File: src/rtl/lsu_stage.sv
// ---------------------------------------------------------------------------
// lsu_stage -- load/store unit stage of the 5-stage RV32E pipeline.
//
// Takes one instruction at a time from EXU. Loads and stores run over a split
// AXI4-Lite-style master port; everything else passes straight through. The
// writeback value (load data aligned and extended, ALU result, or 0 for
// stores) and the instruction context are then offered to WBU with a
// valid/ready handshake.
//
// Ports:
//   clock, reset          single clock, synchronous active-high reset
//   in_valid / in_ready   EXU handshake; in_ready is high only while IDLE
//   in_inst               instruction word (opcode/funct3 decoded here)
//   in_alu_result         effective address for memory ops, else result
//   in_store_data         rs2 value for stores
//   in_next_pc, in_num    next PC and instruction sequence number
//   mem_ar* / mem_r*      read address / read data channels
//   mem_aw* / mem_w*      write address / write data channels
//   mem_b*                write response channel
//   out_valid / out_ready WBU handshake
//   out_wdata             writeback value
//   out_inst, out_next_pc, out_num   latched instruction context
//   out_sim_lsu_addr      effective address for loads/stores, 0 otherwise
//   out_fault             (LSU_ACCESS_FAULT_EN only) nonzero rresp/bresp
//
// Build option:
//   LSU_ACCESS_FAULT_EN   adds out_fault; a faulting load writes back 0.
//                         Without it, mem_rresp and mem_bresp are ignored.
// ---------------------------------------------------------------------------
module lsu_stage #(
  parameter int ADDR_WIDTH = 32,
  parameter int DATA_WIDTH = 32,
  parameter int NUM_WIDTH  = 64
) (
  input  logic                  clock,
  input  logic                  reset,

  input  logic                  in_valid,
  output logic                  in_ready,
  input  logic [31:0]           in_inst,
  input  logic [DATA_WIDTH-1:0] in_alu_result,
  input  logic [DATA_WIDTH-1:0] in_store_data,
  input  logic [ADDR_WIDTH-1:0] in_next_pc,
  input  logic [NUM_WIDTH-1:0]  in_num,

  output logic                  mem_arvalid,
  input  logic                  mem_arready,
  output logic [ADDR_WIDTH-1:0] mem_araddr,
  input  logic                  mem_rvalid,
  output logic                  mem_rready,
  input  logic [DATA_WIDTH-1:0] mem_rdata,
  input  logic [1:0]            mem_rresp,

  output logic                  mem_awvalid,
  input  logic                  mem_awready,
  output logic [ADDR_WIDTH-1:0] mem_awaddr,
  output logic                  mem_wvalid,
  input  logic                  mem_wready,
  output logic [DATA_WIDTH-1:0] mem_wdata,
  output logic [3:0]            mem_wstrb,
  input  logic                  mem_bvalid,
  output logic                  mem_bready,
  input  logic [1:0]            mem_bresp,

  output logic                  out_valid,
  input  logic                  out_ready,
  output logic [DATA_WIDTH-1:0] out_wdata,
  output logic [31:0]           out_inst,
  output logic [ADDR_WIDTH-1:0] out_next_pc,
  output logic [NUM_WIDTH-1:0]  out_num,
  output logic [ADDR_WIDTH-1:0] out_sim_lsu_addr
`ifdef LSU_ACCESS_FAULT_EN
  ,
  output logic                  out_fault
`endif
);

  localparam logic [6:0] OPC_LOAD  = 7'b0000011;
  localparam logic [6:0] OPC_STORE = 7'b0100011;

  typedef enum logic [2:0] {
    IDLE,
    RD_ADDR,
    RD_DATA,
    WR_REQ,
    WR_RESP,
    DONE
  } state_t;

  state_t                  state;
  logic [ADDR_WIDTH-1:0]   addr_q;
  logic                    accept;
  logic                    aw_done;
  logic                    w_done;

  // Select and extend the addressed lane of a read word. Unused funct3
  // encodings fall back to a whole-word load.
  function automatic logic [31:0] load_align(input logic [2:0]  f3,
                                             input logic [1:0]  a,
                                             input logic [31:0] d);
    logic [7:0]  b;
    logic [15:0] h;
    b = d[{a, 3'b000} +: 8];
    h = a[1] ? d[31:16] : d[15:0];
    case (f3)
      3'b000:  load_align = {{24{b[7]}}, b};
      3'b001:  load_align = {{16{h[15]}}, h};
      3'b100:  load_align = {24'b0, b};
      3'b101:  load_align = {16'b0, h};
      default: load_align = d;
    endcase
  endfunction

  // Move store data onto the byte lanes it targets; other lanes are zero.
  function automatic logic [31:0] store_lanes(input logic [2:0]  f3,
                                              input logic [1:0]  a,
                                              input logic [31:0] d);
    case (f3)
      3'b000:  store_lanes = {24'b0, d[7:0]} << {a, 3'b000};
      3'b001:  store_lanes = {16'b0, d[15:0]} << {a[1], 4'b0000};
      default: store_lanes = d;
    endcase
  endfunction

  function automatic logic [3:0] store_strb(input logic [2:0] f3,
                                            input logic [1:0] a);
    case (f3)
      3'b000:  store_strb = 4'b0001 << a;
      3'b001:  store_strb = 4'b0011 << {a[1], 1'b0};
      default: store_strb = 4'b1111;
    endcase
  endfunction

  assign in_ready   = (state == IDLE);
  assign accept     = (state == IDLE) && in_valid;
  assign mem_araddr = {addr_q[ADDR_WIDTH-1:2], 2'b00};
  assign mem_awaddr = {addr_q[ADDR_WIDTH-1:2], 2'b00};

  // A write channel counts as done once its valid has dropped or it is
  // handshaking this cycle; AW and W may finish in either order.
  assign aw_done = !mem_awvalid || mem_awready;
  assign w_done  = !mem_wvalid  || mem_wready;

`ifndef LSU_ACCESS_FAULT_EN
  logic unused_resp;
  assign unused_resp = ^{mem_rresp, mem_bresp};
`endif

  // Datapath registers that never need a reset value: effective address and
  // the store beat, captured when an instruction is accepted.
  always_ff @(posedge clock) begin
    if (accept) begin
      addr_q    <= in_alu_result[ADDR_WIDTH-1:0];
      mem_wdata <= store_lanes(in_inst[14:12], in_alu_result[1:0], in_store_data);
      mem_wstrb <= store_strb(in_inst[14:12], in_alu_result[1:0]);
    end
  end

  // Control FSM and WBU-facing output registers.
  always_ff @(posedge clock) begin
    if (reset) begin
      state            <= IDLE;
      mem_arvalid      <= 1'b0;
      mem_rready       <= 1'b0;
      mem_awvalid      <= 1'b0;
      mem_wvalid       <= 1'b0;
      mem_bready       <= 1'b0;
      out_valid        <= 1'b0;
      out_wdata        <= '0;
      out_inst         <= '0;
      out_next_pc      <= '0;
      out_num          <= '0;
      out_sim_lsu_addr <= '0;
`ifdef LSU_ACCESS_FAULT_EN
      out_fault        <= 1'b0;
`endif
    end else begin
      case (state)
        IDLE: begin
          if (in_valid) begin
            out_inst    <= in_inst;
            out_next_pc <= in_next_pc;
            out_num     <= in_num;
`ifdef LSU_ACCESS_FAULT_EN
            out_fault   <= 1'b0;
`endif
            case (in_inst[6:0])
              OPC_LOAD: begin
                state            <= RD_ADDR;
                mem_arvalid      <= 1'b1;
                out_wdata        <= '0;
                out_sim_lsu_addr <= in_alu_result[ADDR_WIDTH-1:0];
              end
              OPC_STORE: begin
                state            <= WR_REQ;
                mem_awvalid      <= 1'b1;
                mem_wvalid       <= 1'b1;
                out_wdata        <= '0;
                out_sim_lsu_addr <= in_alu_result[ADDR_WIDTH-1:0];
              end
              default: begin
                state            <= DONE;
                out_valid        <= 1'b1;
                out_wdata        <= in_alu_result;
                out_sim_lsu_addr <= '0;
              end
            endcase
          end
        end

        RD_ADDR: begin
          if (mem_arready) begin
            mem_arvalid <= 1'b0;
            mem_rready  <= 1'b1;
            state       <= RD_DATA;
          end
        end

        RD_DATA: begin
          if (mem_rvalid) begin
            mem_rready <= 1'b0;
            out_valid  <= 1'b1;
            state      <= DONE;
            out_wdata  <= load_align(out_inst[14:12], addr_q[1:0], mem_rdata);
`ifdef LSU_ACCESS_FAULT_EN
            if (mem_rresp != 2'b00) begin
              out_fault <= 1'b1;
              out_wdata <= '0;
            end
`endif
          end
        end

        WR_REQ: begin
          if (mem_awvalid && mem_awready) mem_awvalid <= 1'b0;
          if (mem_wvalid && mem_wready)   mem_wvalid  <= 1'b0;
          if (aw_done && w_done) begin
            mem_bready <= 1'b1;
            state      <= WR_RESP;
          end
        end

        WR_RESP: begin
          if (mem_bvalid) begin
            mem_bready <= 1'b0;
            out_valid  <= 1'b1;
            state      <= DONE;
`ifdef LSU_ACCESS_FAULT_EN
            if (mem_bresp != 2'b00) out_fault <= 1'b1;
`endif
          end
        end

        DONE: begin
          // Outputs hold until WBU takes them; the next instruction is only
          // accepted from IDLE, one cycle after this handshake.
          if (out_ready) begin
            out_valid <= 1'b0;
            state     <= IDLE;
          end
        end

        default: state <= IDLE;
      endcase
    end
  end

endmodule

File: config.mk
export PLATFORM = asap7
export DESIGN_NAME = lsu_stage
export DESIGN_NICKNAME = d
export VERILOG_FILES = /design/src/rtl/lsu_stage.sv
export SDC_FILE = /design/constraint.sdc
export NUM_CORES = 1
export LEC_CHECK = 0
export ABC_AREA = 1
export BUFFER_PORTS_ARGS = -buffer_cell BUFx3_ASAP7_75t_R
export CAP_MARGIN = 10
export CORE_MARGIN = 1
export CORE_UTILIZATION = 40
export CORNER = TC
export CTS_BUF_LIST = BUFx4_ASAP7_75t_R BUFx8_ASAP7_75t_R
export DETAILED_ROUTE_END_ITERATION = 10
export GPL_TIMING_DRIVEN = 0
export PLACE_DENSITY = 0.75
export REMOVE_ABC_BUFFERS = 1
export SLEW_MARGIN = 10
export SYNTH_ARGS = -nofsm -noshare
export SYNTH_HDL_FRONTEND = slang
export SYNTH_SLANG_ARGS = --single-unit
File: constraint.sdc
# times in ps, capacitances in fF
create_clock -name clock -period 270 [get_ports clock]
set_input_delay 27 -clock clock [delete_from_list [all_inputs] [get_ports clock]]
set_output_delay 27 -clock clock [all_outputs]
set_load 2 [all_outputs]
## Word level (Yosys, flattened, before mapping)

Cells that the tools add are included.
Widths: inputs -> output; s select.

- Add/sub/neg operators: 0
- Multipliers: 0
- Div/mod/pow operators: 0
- Order comparisons: 0
- Equal/unequal tests: 22
- Shift-type cells: 5
- Mux-type cells: 39
- Bitwise logic cells: 0
- Reduce and logical (&&, ||, !) cells: 27

Operators by type and width:

| cell | number |
|---|---|
| $mux 32 | 4 |
| $pmux 32 s2 | 2 |
| $pmux 32 s4 | 1 |
| $shiftx 32x6->8 | 1 |
| $shl 16x5->32 | 1 |
| $shl 8x5->32 | 1 |
| $mux 3 | 6 |
| $ne 2x2->1 const B | 9 |
| $pmux 3 s6 | 1 |
| $mux 1 | 16 |
| $mux 16 | 1 |
| $eq 3x3->1 const B | 4 |
| $reduce_and 4->1 | 3 |
| $reduce_and 6->1 | 2 |
| $pmux 1 s2 | 5 |
| $reduce_bool 2->1 | 5 |
| $eq 3x1->1 const B | 3 |
| $logic_not 3->1 | 3 |
| $reduce_and 3->1 | 3 |
| $pmux 4 s2 | 1 |
| $eq 7x2->1 const B | 1 |
| $eq 7x6->1 const B | 1 |
| $eq 3x2->1 const B | 2 |
| $pmux 3 s2 | 1 |
| other kinds (10) | 16 |

- Register bits: 269
- Latch bits: 0
- Memory bits (writable): 0
- Bits in read-only memories: 0
- Input bits: 237
- Output and inout bits: 299
- Memories: 0

## Longest topological paths before layout

Gate-level depths: netlist of the first run.

- Depth in word-level cells: 5
- Depth in mapped cells: 9
- Gate-level depth less buffers: 8

## Least setup slack after synthesis of the first run

No wires, ideal clock.

- Kind: register -> register
- Start point: reg state[1]
- End point: reg out_wdata[30]
- Arrival time: 279.3 ps
- Required time: 249.1 ps
- Setup slack: -30.2 ps
- Stages on the path, launching flop included: 8
- Path buffers: 1
- Period minus slack after synthesis: 300.2 ps
- Path through: DFFHQNx1 -> INVx1 -> NAND3x1 -> INVx1 -> BUFx2 -> AO21x1 -> OAI21x1 -> AOI21x1

- Word-level cells in the longest chain between the ends: 3
- Elaborated cells between the ends (all ways): 7
- Classes of those cells: eq/ne (3); mux (1); reduce/logical (3)

RTL lines:

| what | RTL line | source |
|---|---|---|
| start: declaration | 90 | `state_t state;` |
| start signal: assignment | 162 | `state <= IDLE;` |
| start signal: assignment | 189 | `state <= RD_ADDR;` |
| start signal: assignment | 195 | `state <= WR_REQ;` |
| $eq 3x2->1 / $logic_not 3->1 (equally long branches) | 178 | `case (state)` |
| $ne 2x2->1 (no source line) / $reduce_bool 2->1 (equally long branches) | -- |  |
| $reduce_and 3->1 (no source line) | -- |  |
| end signal: assignment | 204 | `out_wdata <= in_alu_result;` |
| end signal: assignment | 224 | `out_wdata <= load_align(out_inst[14:12], addr_q[1:0], mem_rdata);` |
| end: declaration | 67 | `output logic [DATA_WIDTH-1:0] out_wdata,` |

Several ways; a longest one is shown, not always the timed one.
A chain may end at the register's enable or synchronous reset.

## Worst setup path in the final report of the first run

- Start point: reg state[1]
- End point: reg out_wdata[11]

Same word-level chain as after synthesis.

==> metrics list, run 1 <==
- Pwr per Cell Area: between 20000 and 25000 nW/um^2
- Worst rel slew slack: approximately 16%
* Final nets: 2803
- Yosys cell types: 23
- First-pass GRT wire length: 10.2 mm
* Max-slew violation count: 0
- The share of the Yosys chip area taken by registers is 41.6%.
* Combined area of the multi-input logic cells: a little under 90 um^2
- FF/Latch Area: 78.5 um^2
- Crit path max fanout: 8
- The clock tree synthesis step divided the H-tree into 2 levels.
- TritonCTS built the clock tree.
* Die height: about 24 um
* Post-synthesis sequential element count: between 200 and 300
- Post-synthesis area per instance: approximately 0.12 um^2
* Max-cap viol count: 0
* Maximum operating frequency: roughly 3300 MHz
- The first TritonRoute pass finished after 4 iterations.
* Critical path launch point type: register
- Along the worst hold path, the cell count comes to 5.
- In this run, the number of DRC markers left after iteration 0 of detailed routing was between 200 and 300.
- Using the TritonRoute via totals, the vias-per-cell ratio works out to 6.92.
- Routability-driven placement finished with a final weighted congestion of 0.568.
* Maximum clock insertion buffer count: 3
* Combined global-route utilization of all metal layers: between 10 and 15%
- In this run the count of I/O pins placed on the die edge is 536.
* Final setup vio count: 220
* Largest family of logic cells by synthesized area: compound AO/OA/AOI/OAI gates
- Total Routed Length: 7.32 mm
* Starting utilization of the core area: 40.3%
- Counting the fill cells in the layout gives roughly 1.9k.
* Worst supply voltage drop on vdd: approximately 14000 uV
- The number of global-route vias before repair was between 15k and 20k.
* Required time at the worst-slack endpoint: between 300 and 400 ps
- Of the cells placed in the final design, the portion with a size suffix greater than 1 is between 60% and 70%.
- Maximum number of pins on one net before global-route repair: 68
- The count of buffers added on input and output ports is 527.
- DR vias: between 15k and 20k
* Final hold violation count: 0
* Violated checks: negative setup slack
* Transition at the pin with the smallest max-transition slack: 268 ps
- For the worst-skew pair, the clock arrives at the later sink with an insertion delay of roughly 82 ps.
- LEAKAGE: 317 nW
- In the routed design, unresolved DRC markers number 0.
- Power comes to ~7.5 mW.
* Critical path class: register to register
- Summed over all layers, the global routing overflow is 0.
- Summing the areas of all compound-gate instances in the mapped netlist gives 32.2% of the synthesized area.
* Area of the core region: 468 um^2
* Register-to-Register Path Depth: 9
- Between clock sinks in the finished design, the worst skew comes to between 5 and 6 ps.
- TritonCTS created 35 clock buffers.
* Number of antenna cells inserted: 0
- Synthesis handed over a netlist of 1577 instances.
* Fraction of the cycle the final worst path needs: 112%
* Count of warnings emitted by yosys: 1
* XOR/XNOR share of the synthesized area: 0%
* Data arrival, critical path: between 300 and 400 ps
* DIE WIDTH: 23.7 um
- Outcome: finished, violations left
- The smallest clock period supported by the final layout is computed as 302 ps.
- Worst min-delay path category: input port to register
* Endpoint type of the worst setup path: register
* Hold_ws: 4.18 ps
- Antenna Nets Post-Route: 0
* Synth Cell Area: 189 um^2
* Layout-stage area growth over the synthesis result: 60.5%
- Setup repair after global routing could not meet its margin everywhere.
* Die Footprint: roughly 560 um^2
* Clock transition time at the flip-flop clock pins of the worst setup and hold paths: around 16 ps
- Clock tree synthesis found a total of about 270 sinks.
- Clk Tree Root Cell: BUFx8
- In the post-route analysis, the smallest setup slack over all paths is -32.4 ps.
- Routed length per instance: ~2.7 um
- Share of synthesized cell area in full adder, half adder and majority cells: 0%
* Synthesized-area fraction occupied by and/or/nand/nor cells: 12.4%
* Final HPWL from detailed placement: between 3 and 4 mm
- In this run the core area contains 80 standard-cell rows.
-- cell type report --
type                    instances  area share, %
clock inverters                 5          0.101
clock buffers                  50           2.62
repair inverters                4          0.154
tie cells                       4         0.0578
repair buffers               1112           35.7
inverters                     310           4.65
multi-input cells             830           29.3
flip-flops and latches        269           25.9
well taps                     160           1.54
-- synthesized netlist by cell type, drive strengths merged --
cell type | count | area share [%]
AOI22 | 24 | 1.9
INV | 310 | 7.2
BUF | 170 | 6.6
AO22 | 10 | 0.70
AOI21 | 51 | 3.2
AND3 | 62 | 2.9
NAND3 | 9 | 0.77
OA211 | 1 | 0.062
TIELO | 1 | 0.023
DFFHQN | 269 | 42
AO221 | 8 | 0.62
OAI22 | 9 | 0.70
OA21 | 261 | 14
AO21 | 121 | 5.6
AND2 | 69 | 3.2
NOR3 | 3 | 0.26
OAI21 | 87 | 5.4
NAND2 | 47 | 2.2
NOR2 | 65 | 3.0
-- sequential cells by signal (all words and copies together), names as in the netlist, 3 cells and up --
name,cells
mem_wdata,32
state,3
out_wdata,32
mem_wstrb,4
out_sim_lsu_addr,32
out_num,64
out_next_pc,32
addr_q,32
out_inst,32
-- cells by family (layout without fill, tap and decap cells) --
logic type,after synthesis,after routing
buffers and inverters,480,1481
flip-flops,269,269
AO/OA/AOI/OAI,572,572
AND/OR/NAND/NOR,255,258
other,1,4
-- per-layer routing --
| metal | up-vias | wire [um] | global-route usage (%) | share of wire [%] |
|---|---|---|---|---|
| M5 | 10 | 310 | 3.38 | 4.2 |
| M7 | - | 3 | 0 | 0.041 |
| M6 | 4 | 6 | 0.110 | 0.082 |
| M2 | 9887 | 2260 | 30.2 | 31 |
| M4 | 323 | 1180 | 6.56 | 16 |
| M1 | 6948 | - | - | - |
| M3 | 1809 | 3560 | 29.9 | 49 |
-- power breakdown --
part | internal, mW | switching (mW) | leakage (nW)
Sequential | 1.89 | 0.149 | 61.0
Combinational | 2.31 | 2.14 | 245
Clock | 0.564 | 0.447 | 10.9
-- worst max-delay path, stage by stage, from the launching register on --
cell      delay, ps
DFFHQNx2         71
NAND2x2          23
NOR2x2           19
NAND2x2          26
BUFx16f          32
OAI21x1          25
BUFx6f           35
INVx11           12
NOR2x2           17
AOI21x1          12
-- through the flow --
step | std cells | util (%) | setup TNS, ps | setup WS [ps] | instance area (um^2)
final | 2744 | 64.7 | -4216 | -32.4 | 303
after detailed placement | 2121 | 50.0 | -46941 | -257 | 234
after floorplan | 1410 | - | -192586 | -974 | 176
after CTS | 2715 | 63.4 | -3548 | -34.4 | 297
after global routing | 2744 | 64.7 | -6518 | -44.4 | 303
after global placement | 2097 | 48.5 | -276020 | -1400 | 227
-- repair_timing --
item | 4_1_cts | 5_1_grt
hold buffers | 436 | 8
hold endpoints to repair | 262 | 9
cloned | 44 | 9
endpoints found under the setup margin | 269 | 261
setup buffers | 59 | 25
gates resized for setup | 230 | 79
pin swaps | 140 | 48
-- worst paths after layout --
| kind | startpoint | end | slack [ps] |
|---|---|---|---|
| worst max-delay path | state[1] | out_wdata[11] | -32 |
| worst min-delay path | in_alu_result[2] | out_wdata[2] | 4 |
| worst max register to register | state[1] | out_wdata[11] | -32 |
| worst min register to register | mem_arvalid | mem_arvalid | 54 |
-- cells in the final DEF, fill, tap and decap left out, types with 32 or more instances in the layout --
cell,netlist,routed
BUFx3,8,550
BUFx2,162,443
INVx1,308,302
DFFHQNx1,269,264
OA21x2,261,261
AO21x1,121,120
OAI21x1,87,87
AND3x1,62,62
BUFx12f,0,59
AOI21x1,51,51
NOR2x1,64,41
BUFx8,0,40
BUFx6f,0,38
AND2x2,69,37
NAND2x1,45,34
AND2x4,0,32
No activity file was read; power rests on OpenSTA's default activity.
==> inputs of run 2 (changes only) <==
- clock period: 270 -> 255 ps (I/O delays scaled with it)
==> run 2 against run 1 <==
  * The run still ends with negative setup slack unresolved
  * First-iteration DRC count shrank 9.5%
  * Routed wire length fell by 4.2%
  * Sequential share of layout area increased by 0.25 points
  * Clock skew is essentially flat
  * Cell area is 0.95% lower
  * Non-clock buffer count down 10
  * Critical path depth did not move
  * Sequential power increased by 6%
  * Sequential cell count did not move
  * Combinational power is 2% higher
  * Utilization shrank 0.62 points
  * Die area stayed put
  * Critical path type unchanged
==> metrics list, run 2 (same netlist as run 1, synthesis figures left out) <==
- Violated checks: negative setup slack
- For this run, the detailed router's first-pass iteration total came to 4.
* Maximum number of pins on one net before global-route repair: 68
- Of the cells placed in the final design, the portion with a size suffix greater than 1 is about three fifths.
* Final hold violation count: 0
- DIE WIDTH: around 24 um
- Once the floorplan was initialized, standard cells occupied between 40% and 50% of the core.
- The slowest stage of the critical path belongs to the cell DFFHQNx2.
* Critical path class: register to register
* DR vias: between 15k and 20k
- For the pin with the worst max-slew slack, the measured transition is ~260 ps.
- Leaving out fill and tap cells, the most frequent cells in the layout are 551 x BUFx3, 449 x BUFx2, 301 x INVx1.
* Final setup vio count: around 260
- The critical path contains buffers and inverters numbering 3 combined.
- Critical path launch point type: register
* Sequential cell fraction of total power: between 20 and 30%
* Comb pwr share: roughly three fifths
- Setup TNS: -6623 ps
* Worst setup slack before clock tree synthesis: -272 ps
* Routed length per instance: 2.56 um
* Worst supply voltage drop on vdd: approximately 14000 uV
- Final weighted congestion of routability-driven global placement: about 0.57
* Required time at the worst-slack endpoint: 323 ps
- For this design the top-level I/O count stands at 536.
- Post-Route Utilization: 64.1%
* Total Routed Length: around 7 mm
- Reg with most FFs: out_num
- Combined global-route utilization of all metal layers: about 15%
- Placed cell area: 234 um^2
* Worst min-delay path category: input port to register
* Hold_ws: 3.51 ps
- TritonCTS created 35 clock buffers.
* Clock tree from TritonCTS: built
- The filler cells instantiated in the layout total between 1.5k and 2k.
- The count of pins over their slew limit came to 0.
- The internal portion of the total power is roughly 4.9 mW.
* Fraction of the cycle the final worst path needs: 119%
- Final HPWL from detailed placement: 3.99 mm
- Most common library cell in the layout ignoring fill and taps: BUFx3
* Remaining DRCs: 0
- Data arrival, critical path: ~370 ps
- Clock transition time at the flip-flop clock pins of the worst setup and hold paths: 15 ps
* PnR Total Power: about 7.8 mW
- Cell family with the largest share of critical-path delay: simple AND/OR/NAND/NOR gates
- The tree is rooted in a BUFx8.
- Switch share: ~37%
- The analysis attributes to net switching a power of between 2 and 3 mW.
* Reg-to-reg setup timing slack: -48 ps
- The count of buffers added on input and output ports is roughly 530.
- LEAKAGE: 311 nW
- Clock tree synthesis found a total of 269 sinks.
* Vias in the first global route: ~18k
- Delay contributed by the slowest stage of the critical path: ~72 ps
* Via/cell ratio: roughly 6.9
- Setup repair after global routing could not meet its margin everywhere.
- Layout-stage area growth over the synthesis result: 58.9%
* Endpoint type of the worst setup path: register
- The floorplan has 80 rows.
- In this run the tightest slew margin relative to its limit is between 10% and 20%.
- Number of antenna cells inserted: 0
* Maximum operating frequency: about 3300 MHz
- Per report_power, the clock group accounts for 13.7% of the total.
* Clk Latency, worst-skew pair: ~83 ps
* Final nets: between 2k and 3k
- H-tree lvl count: 2
- The register with the most flip-flops in the layout has 64 of them.
* Die height: between 20 and 25 um
- Antenna Nets Post-Route: 0
- Number of violations reported at the end of detailed-routing iteration 0: approximately 250
* Post-Layout Cell Count: about 2.7k
- Cell Chain, Critical Path: NAND2x2, NOR2x2, NAND2x2, BUFx16f, OAI21x1, BUFx6f, INVx11, NOR2x2, AOI21x1
- Skew final: around 5.3 ps
- Die Footprint: roughly 560 um^2
- Maximum clock insertion buffer count: 3
- Pwr per Cell Area: 25900 nW/um^2
* Area of the core region: between 400 and 500 um^2
- The first global-routing pass estimated approximately 10 mm of wire.
- Once layout is done, the placed cells without fillers occupy 300 um^2.
* Post-placement cell count: approximately 2.1k
- Crit path max fanout: 8
- Final Critical Period: around 300 ps
- Max-cap viol count: 0
- Overall overflow remaining after global route: 0
- Outcome: finished, violations left
- Across all setup checks in the final design, the least slack found is -47.8 ps.
==> run 2: cell type report <==
| type | instances | area [um^2] | area share, % |
|---|---|---|---|
| timing repair buffer | 1102 | 105 | 34.9 |
| timing repair inverter | 5 | 0.598 | 0.199 |
| tie | 4 | 0.175 | 0.0584 |
| clock inverter | 5 | 0.306 | 0.102 |
| tap | 160 | 4.67 | 1.56 |
| sequential | 269 | 78.5 | 26.2 |
| inverter | 310 | 14.1 | 4.70 |
| multi-input combinational | 830 | 88.8 | 29.6 |
| clock buffer | 50 | 7.95 | 2.65 |
==> run 2: what timing repair did <==
| item | CTS | global route |
|---|---|---|
| hold buffers | 444 | 5 |
| pin swaps | 153 | 42 |
| gates resized for setup | 239 | 47 |
| setup endpoints to repair | 270 | 263 |
| cloned | 46 | 0 |
| setup buffers | 59 | 19 |
| hold endpoints to repair | 264 | 5 |
==> run 2: power by group through the flow <==
stage | registers [mW] | clock network [mW] | logic, mW
floorplan | 2.09 | 0 | 1.83
global placement | 1.94 | 0 | 2.37
detailed placement | 2.21 | 0 | 3.23
CTS | 2.16 | 1.06 | 4.42
global route | 2.18 | 1.11 | 4.69
finish | 2.16 | 1.06 | 4.53
==> run 2: layer usage <==
metal  vias up  track usage [%]  wire, um
M1        6930                -         -
M6           4            0.110         6
M7           -                0         4
M3        1749             30.8      3380
M4         326             6.35      1110
M2        9839             30.3      2200
M5           8             3.47       303
==> run 2: worst paths after layout <==
path / startpoint / endpoint / depth (start not counted)
max: state[1] / out_wdata[7] / 9
min: in_alu_result[5] / out_wdata[5] / 5
max reg2reg: state[1] / out_wdata[7] / 9
min reg2reg: mem_wstrb[1] / mem_wstrb[1] / 1
==> run 2: worst reg2reg max path: cells and delay by family, from the launching register on <==
kind                   cells  stage delay (ps)
and+or+nand+nor            4               97
buffers and inverters      3               82
DFF                        1               72
AOI/OAI and AO/OA          2               38
==> inputs of run 3 (changes only) <==
- ABC_AREA: 1 -> unset
- REMOVE_ABC_BUFFERS: 1 -> unset
- SLEW_MARGIN: 10 -> unset
==> run 3 against run 2 <==
  * The run still ends with negative setup slack unresolved
  * Utilization rose by 2.7 points
  * Largest power group unchanged
  * Register-to-register slack improved by 22 ps
  * Routed wire length is 1.6% lower
  * Sequential share of layout area up 0.66 points
  * Cell area decreased by 2.5%
  * Total power down 8.6%
  * Via count shrank 0.58%
  * Maximum frequency increased by 7.9%
  * Critical path type unchanged
  * Synthesized cell count down 9.6%
  * Clock skew increased by 2.5 ps
  * Sequential cell count did not move
==> metrics list, run 3 <==
* Rows: 77
- DIE WIDTH: 23.1 um
* Reg with most FFs: out_num
* Comb pwr share: approximately 54%
- Leaving out fill and tap cells, the most frequent cell in the layout is BUFx2.
- In this run switching power makes up 32.8% of total power.
- Worst min-delay path category: input port to register
* Setup repair after global routing missed its margin: yes
- In this run the remaining antenna-violating nets after routing total 0.
* Top-area cell type share of the netlist area: between 40% and 50%
- The count of pins over their slew limit was 0.
* Post-synthesis sequential element count: 269
- In the finished design, the share of the clock period the worst path needs comes to 110%.
- Clock tree from TritonCTS: built
* Final Critical Period: roughly 280 ps
- In the global route stage, overall resource usage came out at between 10% and 20%.
- Maximum operating frequency: approximately 3600 MHz
- The library cells used most frequently in the layout, excluding fill and tap cells, are 631 x BUFx2, 559 x BUFx3, 269 x INVx1.
* Clk sinks: between 200 and 300
- Clock-pin slew was measured on the worst setup and hold paths at between 15 and 20 ps.
* Clk Latency, worst-skew pair: ~100 ps
- A synthesized cell averages between 0.1 and 0.15 um^2.
- Flip-flop count of the largest register after layout: between 60 and 70
* Top-Level Pins: 536
* Post-Route Utilization: between 60% and 70%
* Setup TNS: -3448 ps
* First-pass GRT wire length: between 9 and 10 mm
- Max-cap violations in this run came to 0.
- Outcome: finished, violations left
* Share of final-layout standard cells stronger than drive strength 1: 68.8%
* Dominant register cell in the synthesized netlist: DFFHQNx1
- The die is approximately 23 um tall.
- Sequential cells account for a little under a third of the total power.
- The synthesized design spends more area on one cell type than any other, namely DFFHQNx1.
- No sink is reached through more buffers than the 3 on the longest clock path.
- The final layout contains ~2.8k nets.
- Total of fill cells in the finished design: ~1.8k
* Number of violations reported at the end of detailed-routing iteration 0: approximately 350
- Yosys cell types: 35
* Worst supply voltage drop on vdd: between 10000 and 15000 uV
- In the routed design, unresolved DRC markers number 0.
- The initial utilization of the core area, before any placement, comes to about two fifths.
- DR vias: around 19k
* Fraction of registers with async set or reset after synthesis: 0%
* Final HPWL from detailed placement: ~4.5 mm
- The checks that failed: negative setup slack.
- Critical path class: register to register
- Input and output buffers added on the ports amount to approximately 530.
- Instance count of the mapped netlist: approximately 1.4k
- Die Footprint: around 530 um^2
- STA puts the critical path data required time at approximately 350 ps.
- Data arrival, critical path: around 370 ps
- Skew final: 7.75 ps
- The total overflow left after global routing is 0.
- Final hold violation count: 0
- Sequential share of the synthesized area: approximately 44%
- Routability-driven placement finished with a final weighted congestion of approximately 0.6.
- From synthesis to final layout, the design area changed by 64.1%.
- Among all cell types in the netlist, the one instantiated most often is INVx1.
- Synth Cell Area: 178 um^2
- Final worst setup slack: -25.5 ps
* Routed length per instance: between 2 and 3 um
* Most frequent cells after synthesis: 272 x INVx1, 269 x DFFHQNx1, 165 x OA211x2
- Most area-consuming cells after synthesis: DFFHQNx1 44%, OA211x2 11%, INVx1 6.7%
* Crit path max fanout: 7
- The number of clock buffers added by TritonCTS is 35.
- The worst setup path is launched from a register.
- Total Routed Length: approximately 6.9 mm
- For this design the ratio of total power to cell area is 24300 nW/um^2.
- STA classifies the critical path endpoint as a register.
- LEAKAGE: between 300 and 400 nW
* Sw power: ~2.3 mW
* Number of antenna cells inserted: 0
- Post-placement cell count: around 2.1k
- For this run, the number of Yosys warnings is 1.
* Clock group share of total power: ~15%
- The H-tree generated during clock tree synthesis spans 2 levels.
- Clk Tree Root Cell: BUFx4
- Transition at the pin with the smallest max-transition slack: between 80 and 90 ps
- P_int: approximately 4.8 mW
- The number of global-route vias before repair came to about 17k.
* Via/cell ratio: approximately 6.8
* Number of iterations in the first detailed-routing pass: 6
- In this run the tightest slew margin relative to its limit is roughly three quarters.
- Entering global routing, the biggest net connects 12 pins.
- For this run, the number of standard cells in the final layout without fillers is 2755.
- Setup violations remaining at the end of the flow were counted as approximately 250.
- Area of the core region: around 440 um^2
==> run 3: cells by family after synthesis <==
family,synth area share (%)
buffers and inverters,14.2
AOI/OAI and AO/OA,26.7
and+or+nand+nor,15.0
DFF,44.0
other,0.0246
==> run 3: power by group through the flow <==
stage | logic, mW | clock network (mW) | registers [mW]
after CTS | 3.70 | 1.07 | 2.18
after global routing | 3.96 | 1.11 | 2.20
after floorplan | 1.96 | 0 | 2.21
after detailed placement | 3.03 | 0 | 2.22
after global placement | 3.01 | 0 | 2.22
final | 3.84 | 1.07 | 2.19
==> run 3: routing by layer <==
layer,GRT usage [%],part of all wire [%],routed length [um]
M3,29.7,48,3300
M6,0,0,0
M4,6.84,16,1110
M2,30.7,32,2200
M5,3.28,4.3,295
M7,0,0,0
==> run 3: critical path: stages (launching register included) <==
cell and delay (ps):
DFFHQNx1 60, BUFx3 26, NAND2x2 10, OR3x1 31, BUFx6f 25, BUFx12f 20, BUFx12f 19, BUFx12f 19
OR2x2 22, OA211x2 35
==> run 3: layout make-up <==
cell class	count	area [um^2]	area share, %
Tap cell	154	4.49	1.54
Sequential cell	269	78.5	26.8
Inverter	275	12.2	4.17
Buffer	163	19.1	6.54
Clock buffer	52	8.00	2.74
Clock inverter	7	0.481	0.165
Timing Repair Buffer	1118	94.3	32.3
Multi-Input combinational cell	713	75.1	25.7
Tie cell	4	0.175	0.0599
==> run 3: stage by stage <==
stage                     cell area (um^2)  hold WS [ps]  total power [mW]  worst slack [ps]
final                                  292          4.60              7.10             -25.5
after global routing                   292        -0.274              7.28             -31.2
after CTS                              285         -42.1              6.95             -25.4
after detailed placement               229          52.5              5.25             -54.9
after global placement                 229          52.2              5.23             -54.6
after floorplan                        178          32.6              4.17             -1.96
==> run 3: what timing repair did <==
| action | 4_1_cts | 5_1_grt |
|---|---|---|
| hold buffers | 447 | 78 |
| pin swaps | 21 | 18 |
| setup buffers | 43 | 7 |
| resized for setup | 215 | 44 |
| cloned | 19 | 3 |
| setup endpoints to repair | 269 | 269 |
| hold endpoints to repair | 266 | 59 |
==> run 3: worst paths after layout <==
kind	from	endpoint	slack, ps	cells after the start
worst max-delay path	state[0]	out_num[3]	-26	9
worst min register to register	mem_wstrb[3]	mem_wstrb[3]	54	1
worst min-delay path	in_alu_result[0]	mem_wstrb[0]	5	5
worst max register to register	state[0]	out_num[3]	-26	9
